The PDK used here is ASAP7 with modified .lib files: the timing, capacitance and power values were changed, while the .lef, .gds and wire RC files are unchanged. All results below are for the modified .lib, and differ from what the original PDK gives.

## src/rtl/stage_controller.sv

```systemverilog
// Multi-cycle stage sequencer: one-hot stage enables with variable-latency memory
// handshake, execute stall, memory timeout, fault halt and cycle/instret counters.
module stage_controller #(
    parameter int unsigned COUNTER_WIDTH = 64,
    parameter int unsigned MEM_TIMEOUT   = 16
) (
    input  logic                     clk,
    input  logic                     reset,
    input  logic                     decode_rd_rf_enabled,
    input  logic                     decode_ma_mem_enabled,
    input  logic                     ex_busy,
    input  logic                     mem_ack,
    input  logic                     fault_in,
    output logic                     mem_req,
    output logic                     stage_is_fetch,
    output logic                     stage_is_decode,
    output logic                     stage_is_read,
    output logic                     stage_is_execute,
    output logic                     stage_is_memory,
    output logic                     stage_is_write_back,
    output logic                     halted,
    output logic                     timeout_fault,
    output logic [COUNTER_WIDTH-1:0] cycle_count,
    output logic [COUNTER_WIDTH-1:0] instret_count
);

    localparam int unsigned WAIT_W = $clog2(MEM_TIMEOUT + 1);

    typedef enum logic [2:0] {
        S_FETCH      = 3'd0,
        S_DECODE     = 3'd1,
        S_READ       = 3'd2,
        S_EXECUTE    = 3'd3,
        S_MEMORY     = 3'd4,
        S_WRITE_BACK = 3'd5,
        S_HALT       = 3'd6
    } state_t;

    state_t              state;
    state_t              state_next;
    logic [WAIT_W-1:0]   wait_cnt;
    logic                wait_last;
    logic                timeout_hit;
    logic                retire;

    // Last permitted wait cycle: the MEM_TIMEOUT-th cycle spent in FETCH/MEMORY.
    assign wait_last = (wait_cnt == WAIT_W'(MEM_TIMEOUT - 1));

    always_comb begin
        state_next  = state;
        timeout_hit = 1'b0;
        retire      = 1'b0;
        case (state)
            S_FETCH: begin
                if (mem_ack) begin
                    state_next = S_DECODE;
                end else if (wait_last) begin
                    state_next  = S_HALT;
                    timeout_hit = 1'b1;
                end
            end
            S_DECODE:  state_next = decode_rd_rf_enabled ? S_READ : S_EXECUTE;
            S_READ:    state_next = S_EXECUTE;
            S_EXECUTE: begin
                if (!ex_busy) begin
                    state_next = decode_ma_mem_enabled ? S_MEMORY : S_WRITE_BACK;
                end
            end
            S_MEMORY: begin
                if (mem_ack) begin
                    state_next = S_WRITE_BACK;
                end else if (wait_last) begin
                    state_next  = S_HALT;
                    timeout_hit = 1'b1;
                end
            end
            S_WRITE_BACK: begin
                state_next = S_FETCH;
                retire     = 1'b1;
            end
            S_HALT:  state_next = S_HALT;
            default: state_next = S_HALT;
        endcase
        // A unit fault overrides every other transition and suppresses retire/timeout.
        if (fault_in && state != S_HALT) begin
            state_next  = S_HALT;
            timeout_hit = 1'b0;
            retire      = 1'b0;
        end
    end

    always_ff @(posedge clk) begin
        if (reset) begin
            state               <= S_FETCH;
            wait_cnt            <= '0;
            halted              <= 1'b0;
            timeout_fault       <= 1'b0;
            cycle_count         <= '0;
            instret_count       <= '0;
            stage_is_fetch      <= 1'b1;
            stage_is_decode     <= 1'b0;
            stage_is_read       <= 1'b0;
            stage_is_execute    <= 1'b0;
            stage_is_memory     <= 1'b0;
            stage_is_write_back <= 1'b0;
        end else begin
            state               <= state_next;
            halted              <= (state_next == S_HALT);
            timeout_fault       <= timeout_fault | timeout_hit;
            stage_is_fetch      <= (state_next == S_FETCH);
            stage_is_decode     <= (state_next == S_DECODE);
            stage_is_read       <= (state_next == S_READ);
            stage_is_execute    <= (state_next == S_EXECUTE);
            stage_is_memory     <= (state_next == S_MEMORY);
            stage_is_write_back <= (state_next == S_WRITE_BACK);

            // Staying in FETCH/MEMORY implies no ack; any stage change restarts the count.
            if (state_next != state) begin
                wait_cnt <= '0;
            end else if (state == S_FETCH || state == S_MEMORY) begin
                wait_cnt <= wait_cnt + WAIT_W'(1);
            end

            if (state != S_HALT) begin
                cycle_count <= cycle_count + COUNTER_WIDTH'(1);
            end
            if (retire) begin
                instret_count <= instret_count + COUNTER_WIDTH'(1);
            end
        end
    end

    assign mem_req = stage_is_fetch | stage_is_memory;

endmodule

```

## config.mk

```make
export PLATFORM = asap7
export DESIGN_NAME = stage_controller
export DESIGN_NICKNAME = d
export VERILOG_FILES = /design/src/rtl/stage_controller.sv
export SDC_FILE = /design/constraint.sdc
export NUM_CORES = 1
export LEC_CHECK = 0
export ABC_AREA = 1
export BUFFER_PORTS_ARGS = -buffer_cell BUFx2_ASAP7_75t_R
export CORE_MARGIN = 1
export CORE_UTILIZATION = 58
export CORNER = WC
export CTS_CLUSTER_DIAMETER = 20
export CTS_CLUSTER_SIZE = 30
export DETAILED_ROUTE_END_ITERATION = 10
export PLACE_DENSITY = 0.82
export SKIP_LAST_GASP = 1
export SLEW_MARGIN = 20
export SYNTH_ARGS = -nofsm -noshare
export SYNTH_HDL_FRONTEND = slang
export SYNTH_SLANG_ARGS = --single-unit
export TNS_END_PERCENT = 5
export WC_NLDM_LIB_FILES = /design/modified/asap7sc7p5t_AO_RVT_SS_nldm_211120.lib /design/modified/asap7sc7p5t_INVBUF_RVT_SS_nldm_220122.lib /design/modified/asap7sc7p5t_OA_RVT_SS_nldm_211120.lib /design/modified/asap7sc7p5t_SIMPLE_RVT_SS_nldm_211120.lib /design/modified/asap7sc7p5t_SEQ_RVT_SS_nldm_220123.lib
```

## constraint.sdc

```tcl
# times in ps, capacitances in fF
create_clock -name clk -period 510 [get_ports clk]
set_input_delay 25.5 -clock clk [delete_from_list [all_inputs] [get_ports clk]]
set_output_delay 25.5 -clock clk [all_outputs]
set_load 3 [all_outputs]
```

## asap7_excerpts/config.mk

```make
# Excerpt of asap7/config.mk
# A value set with ?= is a default, which the design's own settings replace.
export DONT_USE_CELLS          = *x1p*_ASAP7* *xp*_ASAP7*
export DONT_USE_CELLS          += SDF* ICG*
export PLACE_DENSITY ?= 0.60
export MIN_ROUTING_LAYER       ?= M2
export MIN_CLK_ROUTING_LAYER   ?= M4
export MAX_ROUTING_LAYER       ?= M7
```

## asap7_excerpts/tech.lef

```lef
# Excerpt of asap7/lef/asap7_tech_1x_201209.lef
LAYER M1
  TYPE ROUTING ;
  DIRECTION VERTICAL ;
  PITCH 0.036 ;
  WIDTH 0.018 ;
END M1
LAYER M2
  TYPE ROUTING ;
  DIRECTION HORIZONTAL ;
  WIDTH 0.018 ;
  PITCH 0.045 0.036 ;
END M2
LAYER M3
  TYPE ROUTING ;
  DIRECTION VERTICAL ;
  PITCH 0.036 ;
  WIDTH 0.018 ;
END M3
LAYER M4
  TYPE ROUTING ;
  DIRECTION HORIZONTAL ;
  PITCH 0.048 ;
  WIDTH 0.024 ;
END M4
LAYER M5
  TYPE ROUTING ;
  DIRECTION VERTICAL ;
  PITCH 0.048 ;
  WIDTH 0.024 ;
END M5
LAYER M6
  TYPE ROUTING ;
  DIRECTION HORIZONTAL ;
  PITCH 0.064 ;
  WIDTH 0.032 ;
END M6
LAYER M7
  TYPE ROUTING ;
  DIRECTION VERTICAL ;
  PITCH 0.064 ;
  WIDTH 0.032 ;
  TYPE ROUTING ;
  DIRECTION VERTICAL ;
END M7
# Excerpt of asap7/lef/asap7sc7p5t_28_R_1x_220121a.lef
SITE asap7sc7p5t
  CLASS CORE ;
  SIZE 0.054 BY 0.270 ;
END asap7sc7p5t
```

## asap7_excerpts/setRC.tcl

```tcl
# Excerpt of asap7/setRC.tcl
# kohm/um and fF/um, for estimates until the routed wires are extracted.
set_layer_rc -layer M2 -resistance 4.62311E-02 -capacitance 1.84542E-01
set_layer_rc -layer M3 -resistance 3.63251E-02 -capacitance 1.53955E-01
set_layer_rc -layer M4 -resistance 2.03083E-02 -capacitance 1.89434E-01
set_layer_rc -layer M5 -resistance 1.93005E-02 -capacitance 1.71593E-01
set_layer_rc -layer M6 -resistance 1.18619E-02 -capacitance 1.76146E-01
set_layer_rc -layer M7 -resistance 1.25311E-02 -capacitance 1.47030E-01
set_wire_rc -signal -resistance 3.23151E-02 -capacitance 1.73323E-01
set_wire_rc -clock -resistance 5.13971E-02 -capacitance 1.44549E-01
```

## asap7_excerpts/modified/cells.lib

```liberty
/* modified .lib (not the original values) */
/* An excerpt, not the whole library; the values are the modified ones that the flow read. Cells:
   for some kinds of gate, the type with the most instances after synthesis (run 1). Some cells of
   the worst setup path after layout (run 1) are included. Delay tables are given for some arcs of
   that path, cut to the rows and columns near its slews and loads. Where several tables fit an
   arc's edges, the slowest sets its delay; tables that set no delay on this path are left out. The
   other tables are samples, cut to their first index points. All files have the units and
   conditions of the first. Everything else is left out. */
/* /design/modified/asap7sc7p5t_AO_RVT_SS_nldm_211120.lib (modified) */
library (asap7sc7p5t_AO_RVT_SS_nldm_211120) {
  delay_model : table_lookup;
  capacitive_load_unit (1,ff);
  leakage_power_unit : "1pW";
  time_unit : "1ps";
  voltage_unit : "1V";
  input_threshold_pct_fall : 50;
  input_threshold_pct_rise : 50;
  nom_voltage : 0.63;
  output_threshold_pct_fall : 50;
  output_threshold_pct_rise : 50;
  slew_lower_threshold_pct_fall : 10;
  slew_lower_threshold_pct_rise : 10;
  slew_upper_threshold_pct_fall : 90;
  slew_upper_threshold_pct_rise : 90;
  lu_table_template (delay_template_7x7_x1) {
    variable_1 : input_net_transition;
    variable_2 : total_output_net_capacitance;
  }
  cell (AO21x1_ASAP7_75t_R) {
    area : 0.08748;
    leakage_power () {
      value : 2616.73;
    }
    pin (Y) {
      direction : output;
      function : "(A1 * A2) + (B)";
      max_capacitance : 46.08;
      timing () {
        related_pin : "A1";
        timing_sense : positive_unate;
        timing_type : combinational;
        cell_rise (delay_template_7x7_x1) {
          index_1 ("5, 10");
          index_2 ("0.72, 1.44, 2.88");
          values ( \
            "28.9459, 35.1054, 46.4535", \
            "30.4271, 36.5903, 47.9368" \
          );
        }
      }
    }
    pin (A1) {
      direction : input;
      capacitance : 0.44762;
    }
    pin (A2) {
      direction : input;
      capacitance : 0.459579;
    }
    pin (B) {
      direction : input;
      capacitance : 0.460353;
    }
  }
}
/* /design/modified/asap7sc7p5t_INVBUF_RVT_SS_nldm_220122.lib (modified) */
library (asap7sc7p5t_INVBUF_RVT_SS_nldm_211120) {
  lu_table_template (delay_template_7x7_x1) {
    variable_1 : input_net_transition;
    variable_2 : total_output_net_capacitance;
  }
  cell (BUFx2_ASAP7_75t_R) {
    area : 0.0729;
    leakage_power () {
      value : 4186.7;
    }
    pin (Y) {
      direction : output;
      function : "A";
      max_capacitance : 92.16;
      timing () {
        related_pin : "A";
        timing_sense : positive_unate;
        timing_type : combinational;
        cell_rise (delay_template_7x7_x1) {
          index_1 ("40, 80");
          index_2 ("1.44, 2.88");
          values ( \
            "41.4733, 47.4554", \
            "52.9897, 59.1402" \
          );
        }
      }
    }
    pin (A) {
      direction : input;
      capacitance : 0.582475;
    }
  }
  cell (INVx1_ASAP7_75t_R) {
    area : 0.04374;
    leakage_power () {
      value : 1039.52;
    }
    pin (Y) {
      direction : output;
      function : "!A";
      max_capacitance : 46.08;
      timing () {
        related_pin : "A";
        timing_sense : negative_unate;
        timing_type : combinational;
        cell_fall (delay_template_7x7_x1) {
          index_1 ("40, 80, 160");
          index_2 ("2.88, 5.76, 11.52");
          values ( \
            "24.9009, 35.7806, 57.4301", \
            "34.3417, 47.8483, 69.6998", \
            "46.8721, 66.0443, 93.4401" \
          );
        }
      }
    }
    pin (A) {
      direction : input;
      capacitance : 0.532465;
    }
  }
}
/* /design/modified/asap7sc7p5t_OA_RVT_SS_nldm_211120.lib (modified) */
library (asap7sc7p5t_OA_RVT_SS_nldm_211120) {
  lu_table_template (delay_template_7x7_x1) {
    variable_1 : input_net_transition;
    variable_2 : total_output_net_capacitance;
  }
  cell (OA21x2_ASAP7_75t_R) {
    area : 0.10206;
    leakage_power () {
      value : 2795.16;
    }
    pin (Y) {
      direction : output;
      function : "(A1 * B) + (A2 * B)";
      max_capacitance : 92.16;
    }
    pin (A1) {
      direction : input;
      capacitance : 0.656646;
    }
    pin (A2) {
      direction : input;
      capacitance : 0.694943;
    }
    pin (B) {
      direction : input;
      capacitance : 0.680458;
    }
  }
  cell (OAI21x1_ASAP7_75t_R) {
    area : 0.11664;
    pin (Y) {
      direction : output;
      function : "(!A1 * !A2) + (!B)";
      max_capacitance : 46.08;
      timing () {
        related_pin : "B";
        timing_sense : negative_unate;
        timing_type : combinational;
        when : "(!A1 * A2)";
        cell_fall (delay_template_7x7_x1) {
          index_1 ("20, 40");
          index_2 ("0.72, 1.44, 2.88");
          values ( \
            "12.2123, 14.7163, 19.5013", \
            "15.9303, 19.1976, 24.6885" \
          );
        }
      }
    }
    pin (A1) {
      direction : input;
      capacitance : 1.31615;
    }
    pin (A2) {
      direction : input;
      capacitance : 1.11919;
    }
    pin (B) {
      direction : input;
      capacitance : 1.49448;
    }
  }
}
/* /design/modified/asap7sc7p5t_SIMPLE_RVT_SS_nldm_211120.lib (modified) */
library (asap7sc7p5t_SIMPLE_RVT_SS_nldm_211120) {
  lu_table_template (delay_template_7x7_x1) {
    variable_1 : input_net_transition;
    variable_2 : total_output_net_capacitance;
  }
  power_lut_template (power_template_7x7_x1) {
    variable_1 : input_transition_time;
    variable_2 : total_output_net_capacitance;
  }
  cell (AND3x1_ASAP7_75t_R) {
    area : 0.08748;
    leakage_power () {
      value : 2110.92;
    }
    pin (Y) {
      direction : output;
      function : "(A * B * C)";
      max_capacitance : 46.08;
      timing () {
        related_pin : "A";
        timing_sense : positive_unate;
        timing_type : combinational;
        cell_rise (delay_template_7x7_x1) {
          index_1 ("20, 40, 80");
          index_2 ("0.72, 1.44");
          values ( \
            "27.2886, 31.691", \
            "31.6838, 36.0723", \
            "38.4406, 42.9491" \
          );
        }
      }
      internal_power () {
        related_pin : "C";
        rise_power (power_template_7x7_x1) {
          index_1 ("5, 10");
          index_2 ("0.72, 1.44, 2.88");
          values ( \
            "0.0670399, 0.0695312, 0.0720927", \
            "0.06544, 0.0678759, 0.0704349" \
          );
        }
      }
    }
    pin (A) {
      direction : input;
      capacitance : 0.663888;
    }
    pin (B) {
      direction : input;
      capacitance : 0.618471;
    }
    pin (C) {
      direction : input;
      capacitance : 0.617515;
    }
  }
  cell (NAND2x1_ASAP7_75t_R) {
    area : 0.08748;
    leakage_power () {
      value : 1784.83;
    }
    pin (Y) {
      direction : output;
      function : "(!A) + (!B)";
      max_capacitance : 46.08;
      timing () {
        related_pin : "B";
        timing_sense : negative_unate;
        timing_type : combinational;
        cell_rise (delay_template_7x7_x1) {
          index_1 ("40, 80");
          index_2 ("1.44, 2.88, 5.76");
          values ( \
            "32.3265, 43.1448, 63.6111", \
            "43.2434, 57.8881, 80.0627" \
          );
        }
      }
    }
    pin (A) {
      direction : input;
      capacitance : 0.961895;
    }
    pin (B) {
      direction : input;
      capacitance : 0.961422;
    }
  }
  cell (NOR2x1_ASAP7_75t_R) {
    area : 0.08748;
    leakage_power () {
      value : 1447.21;
    }
    pin (Y) {
      direction : output;
      function : "(!A * !B)";
      max_capacitance : 46.08;
      timing () {
        related_pin : "A";
        timing_sense : negative_unate;
        timing_type : combinational;
        cell_rise (delay_template_7x7_x1) {
          index_1 ("5, 10");
          index_2 ("0.72, 1.44");
          values ( \
            "12.9686, 17.2932", \
            "14.4864, 18.8431" \
          );
        }
      }
      internal_power () {
        related_pin : "B";
        rise_power (power_template_7x7_x1) {
          index_1 ("5, 10, 20");
          index_2 ("0.72, 1.44");
          values ( \
            "0.168319, 0.170769", \
            "0.163806, 0.166745", \
            "0.160166, 0.162556" \
          );
        }
      }
    }
    pin (A) {
      direction : input;
      capacitance : 1.20346;
    }
    pin (B) {
      direction : input;
      capacitance : 1.22324;
    }
  }
  cell (OR3x1_ASAP7_75t_R) {
    area : 0.08748;
    leakage_power () {
      value : 2643.83;
    }
    pin (Y) {
      direction : output;
      function : "(A) + (B) + (C)";
      max_capacitance : 46.08;
    }
    pin (A) {
      direction : input;
      capacitance : 0.708441;
    }
    pin (B) {
      direction : input;
      capacitance : 0.659065;
    }
    pin (C) {
      direction : input;
      capacitance : 0.659737;
    }
  }
  cell (OR3x2_ASAP7_75t_R) {
    area : 0.10206;
    pin (Y) {
      direction : output;
      function : "(A) + (B) + (C)";
      max_capacitance : 92.16;
      timing () {
        related_pin : "A";
        timing_sense : positive_unate;
        timing_type : combinational;
        cell_fall (delay_template_7x7_x1) {
          index_1 ("40, 80");
          index_2 ("5.76, 11.52");
          values ( \
            "73.5255, 89.762", \
            "84.4321, 100.691" \
          );
        }
      }
    }
    pin (A) {
      direction : input;
      capacitance : 0.709165;
    }
    pin (B) {
      direction : input;
      capacitance : 0.6563;
    }
    pin (C) {
      direction : input;
      capacitance : 0.694402;
    }
  }
  cell (XOR2x2_ASAP7_75t_R) {
    area : 0.16038;
    leakage_power () {
      value : 4048.58;
    }
    pin (Y) {
      direction : output;
      function : "(A * !B) + (!A * B)";
      max_capacitance : 92.16;
      timing () {
        related_pin : "A";
        timing_sense : negative_unate;
        timing_type : combinational;
        when : "B";
        cell_rise (delay_template_7x7_x1) {
          index_1 ("40, 80, 160");
          index_2 ("1.44, 2.88");
          values ( \
            "45.7465, 50.4162", \
            "52.721, 57.3872", \
            "62.4507, 67.1234" \
          );
        }
      }
    }
    pin (A) {
      direction : input;
      capacitance : 0.838782;
    }
    pin (B) {
      direction : input;
      capacitance : 0.892144;
    }
  }
}
/* /design/modified/asap7sc7p5t_SEQ_RVT_SS_nldm_220123.lib (modified) */
library (asap7sc7p5t_SEQ_RVT_SS_nldm_220123) {
  lu_table_template (delay_template_7x7) {
    variable_1 : input_net_transition;
    variable_2 : total_output_net_capacitance;
  }
  power_lut_template (passive_power_template_7x1) {
    variable_1 : input_transition_time;
  }
  cell (DFFHQNx1_ASAP7_75t_R) {
    area : 0.2916;
    leakage_power () {
      value : 3211.2;
    }
    pin (QN) {
      direction : output;
      function : "IQN";
      max_capacitance : 46.08;
      timing () {
        related_pin : "CLK";
        timing_sense : non_unate;
        timing_type : rising_edge;
        cell_rise (delay_template_7x7) {
          index_1 ("20, 40");
          index_2 ("0.72, 1.44, 2.88");
          values ( \
            "81.8188, 90.213, 103.978", \
            "89.2975, 97.691, 111.455" \
          );
        }
      }
    }
    pin (CLK) {
      direction : input;
      capacitance : 0.477903;
      internal_power () {
        when : "(!D * !QN)";
        fall_power (passive_power_template_7x1) {
          index_1 ("5, 10");
          values ( \
            "0.311398, 0.309947" \
          );
        }
      }
    }
    pin (D) {
      direction : input;
      capacitance : 0.561457;
    }
    ff (IQN,IQNN) {
      clocked_on : "CLK";
      next_state : "!D";
    }
  }
}
```

(results with the modified .lib)
# Use of the excerpt's cells after synthesis (run 1)
synth_cells_by_type:
  columns: ["cell", "n", "total_area_um2"]
  rows:
  - ["INVx1", 203, 8.879]
  - ["AND3x1", 193, 16.884]
  - ["DFFHQNx1", 144, 41.990]
  - ["NOR2x1", 110, 9.623]
  - ["OA21x2", 55, 5.613]
  - ["OAI21x1", 40, 4.666]
  - ["AO21x1", 40, 3.499]
  - ["NAND2x1", 16, 1.400]
  - ["BUFx2", 14, 1.021]
  - ["XOR2x2", 8, 1.283]
  - ["OR3x1", 8, 0.700]
  - ["other types (17)", 235, 23.109]
  - ["total", 1066, 118.667]

# Cell delays on the worst setup path of the routed design (run 1)
# Extracted parasitics: loads include the wires, and delays are computed at the effective capacitance, not at the whole load.
layout_launch:
  kind: "register to register"
  launch_clock_arrival_ps: 148.4
layout_path_arcs:
  columns: ["cell", "pins", "edges", "input_wire_delay_ps", "input_transition_ps", "load_fF", "cell_delay_ps"]
  rows:
  - ["DFFHQNx1", "CLK to QN", "rise to rise", 0.0, 27.5, 2.49, 103.0]
  - ["INVx1", "A to Y", "rise to fall", 0.1, 59.4, 3.98, 34.0]
  - ["OR3x2", "A to Y", "fall to fall", 0.3, 41.6, 6.85, 76.4]
  - ["NAND2x1", "B to Y", "fall to rise", 0.3, 51.3, 2.09, 40.7]
  - ["BUFx2", "A to Y", "rise to rise", 0.1, 48.7, 1.59, 44.6]
  - ["OAI21x1", "B to Y", "rise to fall", 0.1, 21.1, 0.63, 12.1]
  - ["BUFx2", "A to Y", "fall to fall", 0.0, 12.8, 6.00, 48.8]
  - ["XOR2x2", "A to Y", "fall to rise", 0.4, 43.3, 0.87, 44.4]
  - ["AND2x2", "A to Y", "rise to rise", 0.1, 12.8, 3.75, 29.3]
  - ["AND3x1", "A to Y", "rise to rise", 0.3, 26.2, 0.64, 28.2]
layout_path_end:
  arrival_time_ps: 611.7
  t_required_ps: 635.0
  setup_slack_ps: 23.3

(results with the modified .lib)
==> impl_metrics.ini, run 1 <==
[floorplan]
initial_core_util_pct = 59.29
placementRows = 52
die-width_um = 16.30
die-area_um2 = 265.8
io_pins = 144
core-area_um2 = 200.2
die_height_um = 16.30

[power]
max-vdd-ir-drop_mv = 1.625
power.share.sequential_pct = 45.5
power.clock.fraction_pct = 46.6
leakage_uw = 2.885
switching_share_pct = 34.13
power.internal_uw = 264.3
p_per_area_nw_per_um2 = 2949
p_switching_uw = 138.4
p_comb_share_pct = 7.9

[synth]
synth_cell_types = 28
synth.yosys.seq_area_share_pct = 35.39
synth_area_um2 = 118.7
synth_warnings = 1
synth_top_flop_cell = DFFHQNx1
synth-async-reset-ratio_pct = 0
synth_cells = 1066
synth.ff_latch_count = 144
synth_nets = 1073
syn_area_per_cell_um2 = 0.1113

[worst_setup_path]
cp.depth = 9
reg2regPathDepth = 9
crit_path_end = wait_cnt[2]
cp-end-kind = flop
r2r_slack_ps = 23
max_stage_delay_ps = 103
crit_chain = INVx1 -> OR3x2 -> NAND2x1 -> BUFx2 -> OAI21x1 -> BUFx2 -> XOR2x2 -> AND2x2 -> AND3x1
slowest_stage = DFFHQNx1
startpoint = state[0]
setup.worst_path.class = reg -> reg
crit_buf_inv = 3
crit_family = simple AND/OR/NAND/NOR gates
reg2reg_from = state[0]
r2r-end = wait_cnt[2]
crit_required_ps = 635
crit_top_cell = BUFx2
arrival_ps = 612
cp-start-kind = flop
cp_max_fo = 8

[detailed_routing]
drc_errors = 0
vias = 9680
ant_nets = 0
wl_um = 2610
drt-vias-per-instance = 7.181
drtIter0Drc = 231
drt_first_pass_iters = 4
wl_per_cell_um = 1.936

[timing]
fin_crit_sh_pct = 95.44
slew_headroom_pct = 29.46
setup_tns_ps = 0
slew_viol_final = 0
finalClockSkew_ps = 10.48
tightestPinTransition_ps = 225.7
max_freq_ghz = 2.055
period_needed_ps = 486.7
setup_viol = 0
grt_setup_unrepaired = no
finalHoldViolCount = 0

[placed_design]
dp_cells = 1303
gp_congestion = 0.6207
port_buffers = 143
dp_hpwl_um = 2038

[clock_tree]
cts-root-buf = BUFx4
cts_tree = done
numCtsBuffers = 17
cts_setup_buffers = 0
cts.path.max_buffers = 2
htree_levels = 4
clk_latency_ps = 151
clk_pin_slew_ps = 28
cts.sinks = 144

[flow_run]
max-cap-violations = 0

[layout]
syn_to_final_growth_pct = 15.90
drive_gt1_share_pct = 32.40
layout_commonest_cell = INVx1
layout_common_cells = INVx1 (202), AND3x1 (193), BUFx2 (161)
antenna_cells = 0
final_cells = 1348
fin_nets = 1239
fin_util_pct = 68.71

[global_routing]
m2_usage_pct = 29.40
grt_most_used_layer = M2
grt_max_degree = 45
grtUsageTotal_pct = 11.87
m3_usage_pct = 22.39
gr-total-overflow = 0
grt_use_m4_pct = 3.201
grt_pass1_vias = 8703
grt_first_pass_wirelength_um = 4123

[outcome]
outcome = complete, no violations

[min_path]
hold_class = in -> reg
## tightest hold or removal path, delay by kind of cell
kind / cells / cell delay, ps
buffers and inverters: 2 / 69
AO/OA/AOI/OAI: 3 / 62
AND/OR/NAND/NOR: 1 / 24
## flip-flops by register name, indices dropped and copies added, names as in the netlist, 3 cells and up
| signal | cells |
|---|---|
| wait_cnt | 5 |
| state | 3 |
| instret_count | 64 |
| cycle_count | 64 |
## worst min path at each step
stage / end / cells after the start / startpoint / slack (ps)
after floorplan: state[0] / 3 / fault_in / 56
after global placement: cycle_count[50] / 3 / cycle_count[50] / 91
after detailed placement: cycle_count[50] / 3 / cycle_count[50] / 92
after CTS: halted / 7 / mem_ack / 1
after global routing: halted / 7 / mem_ack / 4
final: halted / 6 / decode_ma_mem_enabled / 7
## cells by family after synthesis
family	share of synthesized area (%)
simple gates	38.21
buf+inv	9.178
xor+xnor	1.216
flops	35.39
compound gates	16.01
## metrics by stage
step	hold WS, ps	cell area, um^2	worst slack, ps	total power [uW]
finish	6.799	137.5	23.28	405.6
CTS	1.155	137.5	8.757	406.8
detailed placement	92.02	131.5	45.22	221.9
floorplan	56.45	118.7	86.29	216.6
global route	4.060	137.5	2.696	418.0
global placement	91.01	131.5	55.47	221.5
## metal layers
layer / up-vias / share of wire (%) / routed length, um
M7: - / 0 / 0
M6: 0 / 0 / 0
M5: 0 / 3.3 / 85
M4: 102 / 13 / 334
M3: 687 / 46 / 1192
M2: 5082 / 38 / 998
M1: 3809 / - / -
## cell usage after synthesis, types with 2 or more instances
library cell | count | area, um^2
AND2x2 | 117 | 10.24
AND2x4 | 2 | 0.2916
AND3x1 | 193 | 16.88
AND4x1 | 50 | 5.103
AO21x1 | 40 | 3.499
AOI21x1 | 34 | 3.966
BUFx2 | 14 | 1.021
BUFx3 | 4 | 0.3499
BUFx6f | 2 | 0.2916
DFFHQNx1 | 144 | 41.99
INVx1 | 203 | 8.879
INVx2 | 6 | 0.3499
NAND2x1 | 16 | 1.400
NAND2x2 | 2 | 0.2916
NAND3x1 | 2 | 0.3208
NOR2x1 | 110 | 9.623
OA211x2 | 8 | 0.9331
OA21x2 | 55 | 5.613
OAI21x1 | 40 | 4.666
OR2x2 | 2 | 0.1750
OR3x1 | 8 | 0.6998
XOR2x2 | 8 | 1.283
## what timing repair did
item | 4_1_cts | 5_1_grt
hold buffers | 14 | 0
hold endpoints to repair | 40 | 0
gates resized for setup | 0 | 1
endpoints found under the setup margin | 0 | 5
## power groups by stage
| stage | Clock (uW) | Combinational [uW] | Sequential, uW |
|---|---|---|---|
| 2_1_floorplan | 0 | 25.3 | 191 |
| 3_3_place_gp | 0 | 30.2 | 191 |
| 3_5_place_dp | 0 | 30.6 | 191 |
| 4_1_cts | 190 | 31.8 | 185 |
| 5_1_grt | 200 | 33.6 | 185 |
| 6_report | 189 | 32.0 | 185 |
## cell type report
class	instances	area, um^2
Inverter	209	9.258
Multi-Input combinational cell	693	65.80
Tap cell	104	3.033
Fill cell	1147	62.62
Timing Repair Buffer	167	12.42
Clock inverter	13	1.487
Clock buffer	18	3.543
Sequential cell	144	41.99
No activity file was read; power rests on OpenSTA's default activity.
==> run 2: changes to the inputs <==
ABC_AREA = default   (was 1)
CORE_UTILIZATION = 57   (was 58)
(results with the modified .lib)
==> run 2 against run 1 <==
The flow now finishes with violations (negative setup slack). Maximum frequency fell by 8.1%. Worst setup slack got worse by 43 ps. Synthesized cell count fell by 22%. Critical path type unchanged. Critical endpoint is now cycle_count[54]. Largest power group unchanged.
==> impl_metrics.ini, run 2 <==
[layout]
layout_commonest_cell = BUFx2
fin_nets = 1143
antenna_cells = 0
top_regs = cycle_count: 64 flops, instret_count: 64 flops, wait_cnt: 5 flops
layout_common_cells = BUFx2 (297), INVx1 (149), DFFHQNx1 (144)
syn_to_final_growth_pct = 27.67
fin_util_pct = 73.61
drive_gt1_share_pct = 45.43

[floorplan]
die_height_um = 15.60
core-area_um2 = 183.0
io_pins = 144
die-width_um = 15.60
placementRows = 50
initial_core_util_pct = 57.66
die-area_um2 = 243.5

[global_routing]
grt_first_pass_wirelength_um = 3676
gr-total-overflow = 0
grtUsageTotal_pct = 11.43
grt_max_degree = 52
grt_pass1_vias = 7955

[synth]
synth_common_cells = INVx1 (150), DFFHQNx1 (144), OR3x1 (85), OR4x1 (71)
synth.ff_latch_count = 144
synth_cell_types = 30
synth.yosys.seq_area_share_pct = 39.80
synth_comb_area_leader = simple AND/OR/NAND/NOR gates
synth_top_flop_cell = DFFHQNx1
synth_xor_area_share_pct = 8.057
yosysTopAreaCellShare_pct = 39.80
yosys.area_share.simple_pct = 33.97
post_synth_fa_ha_maj_area_fraction_pct = 0
synth_area_leader_cell = DFFHQNx1
yosysMostFrequentCell = INVx1
synth_cells = 834
synth_area_leaders = DFFHQNx1 (40%), XNOR2x2 (8.1%), OR3x1 (7.0%), OR4x1 (6.9%), INVx1 (6.2%)
synth_area_um2 = 105.5
synth-async-reset-ratio_pct = 0
synth_warnings = 1
synth_nets = 841
synth_compound_gate_area_share_pct = 9.992
syn_area_per_cell_um2 = 0.1265

[detailed_routing]
ant_nets = 0
vias = 8448
drt_first_pass_iters = 4
drt-vias-per-instance = 6.764
wl_per_cell_um = 1.833
wl_m4_um = 258
wl_um = 2290
route.m3.wl_um = 1127
drc_errors = 0
wl_m2_um = 836
drtIter0Drc = 193

[timing]
tightestPinTransition_ps = 138.0
slew_viol_final = 0
fin_ws_ps = -19.63
grt_setup_unrepaired = yes
slew_headroom_pct = 56.89
finalHoldViolCount = 0
period_needed_ps = 529.6
fin_crit_sh_pct = 103.8
finalClockSkew_ps = 13.00
max_freq_ghz = 1.888
setup_viol = 21

[worst_setup_path]
slowest_stage = DFFHQNx1
startpoint = cycle_count[2]
crit_chain = OR4x1 -> OR4x2 -> OR4x2 -> OR3x2 -> OR5x1 -> AOI211x1
cp_max_fo = 7
cp-start-kind = flop
arrival_ps = 644
crit_buf_inv = 0
crit_family = simple AND/OR/NAND/NOR gates
cp-end-kind = flop
max_stage_delay_ps = 94
setup.worst_path.class = reg -> reg
crit_top_cell = OR4x2
crit_required_ps = 625
reg2reg_from = cycle_count[2]

[flow_run]
max-cap-violations = 0

[clock_tree]
cts_tree = done
cts.path.max_buffers = 2
clk_pin_slew_ps = 29
cts.sinks = 144
numCtsBuffers = 17
htree_levels = 4
cts-root-buf = BUFx4
clk_latency_ps = 153

[placed_design]
dp_hpwl_um = 1737
gp_congestion = 0.5782
port_buffers = 143
dp_worst_setup_slack_ps = -12.70

[outcome]
violations = negative setup slack
outcome = complete, but fails checks

[power]
p_per_area_nw_per_um2 = 2977
leakage_uw = 3.260
max-vdd-ir-drop_mv = 1.537

[min_path]
hp-start = fault_in
hold_class = in -> reg
[run 2: changes by cell type after synthesis, sizes merged, moves of 40 or more]
cell	change
OR4	+76
OR2	+40
AND2	-66
NOR2	-86
INV	-59
OR3	+78
AND4	-48
XNOR2	+52
AND3	-154
OA21	-51
[run 2: tightest hold or removal path, stage by stage]
cell,delay (ps)
BUFx2,21
BUFx2,30
BUFx2,32
INVx1,16
OA221x2,36
AND3x1,19
[run 2: logic make-up after synthesis]
group	Yosys count
AOI/OAI and AO/OA	80
xor gates and xnor gates	53
buffers and inverters	176
DFF	144
and+or+nand+nor	381
[run 2: area by class of cell]
class,instances,area [um^2]
clock buffers,19,3.718
clock inverters,13,1.458
fillers,903,48.29
inverters,150,6.590
multi-input cells,514,54.88
flip-flops and latches,144,41.99
well taps,100,2.916
repair buffers,309,23.14
[run 2: through the flow]
stage | power [uW] | instances | hold slack, ps | cell area (um^2) | TNS (ps)
6_report | 401.0 | 1249 | 4.103 | 134.7 | -119.8
5_1_grt | 413.4 | 1249 | 0.07686 | 134.7 | -424.7
4_1_cts | 401.6 | 1244 | -89.48 | 134.3 | -104.9
3_5_place_dp | 215.4 | 1190 | 73.41 | 127.4 | -24.02
3_3_place_gp | 215.3 | 1190 | 73.36 | 127.4 | -11.90
2_1_floorplan | 209.6 | 834 | 42.21 | 105.5 | -475.8
[run 2: timing repair]
item / 4_1_cts / 5_1_grt
cloned: 0 / 0
setup buffers: 1 / 2
setup endpoints to repair: 10 / 38
hold endpoints to repair: 74 / 22
pin swaps: 6 / 4
hold buffers: 21 / 3
[run 2: path summary, 6_finish.rpt]
path	cells after the start	slack, ps	end
worst max-delay path	6	-20	cycle_count[54]
worst min register to register	1	105	cycle_count[57]
worst max register to register	6	-20	cycle_count[54]
worst min-delay path	6	4	stage_is_memory
[run 2: power breakdown]
part | leakage [uW] | internal [uW] | switching, uW
registers | 0.371 | 183 | 1.34
clock network | 0.200 | 74.3 | 116
logic | 2.69 | 7.05 | 16.4
[run 2: routing by layer]
layer	global-route usage [%]	share of wire (%)
M6	0	0
M7	0	0
M4	3.751	11
M5	2.795	2.9
M2	25.49	37
M3	23.58	49
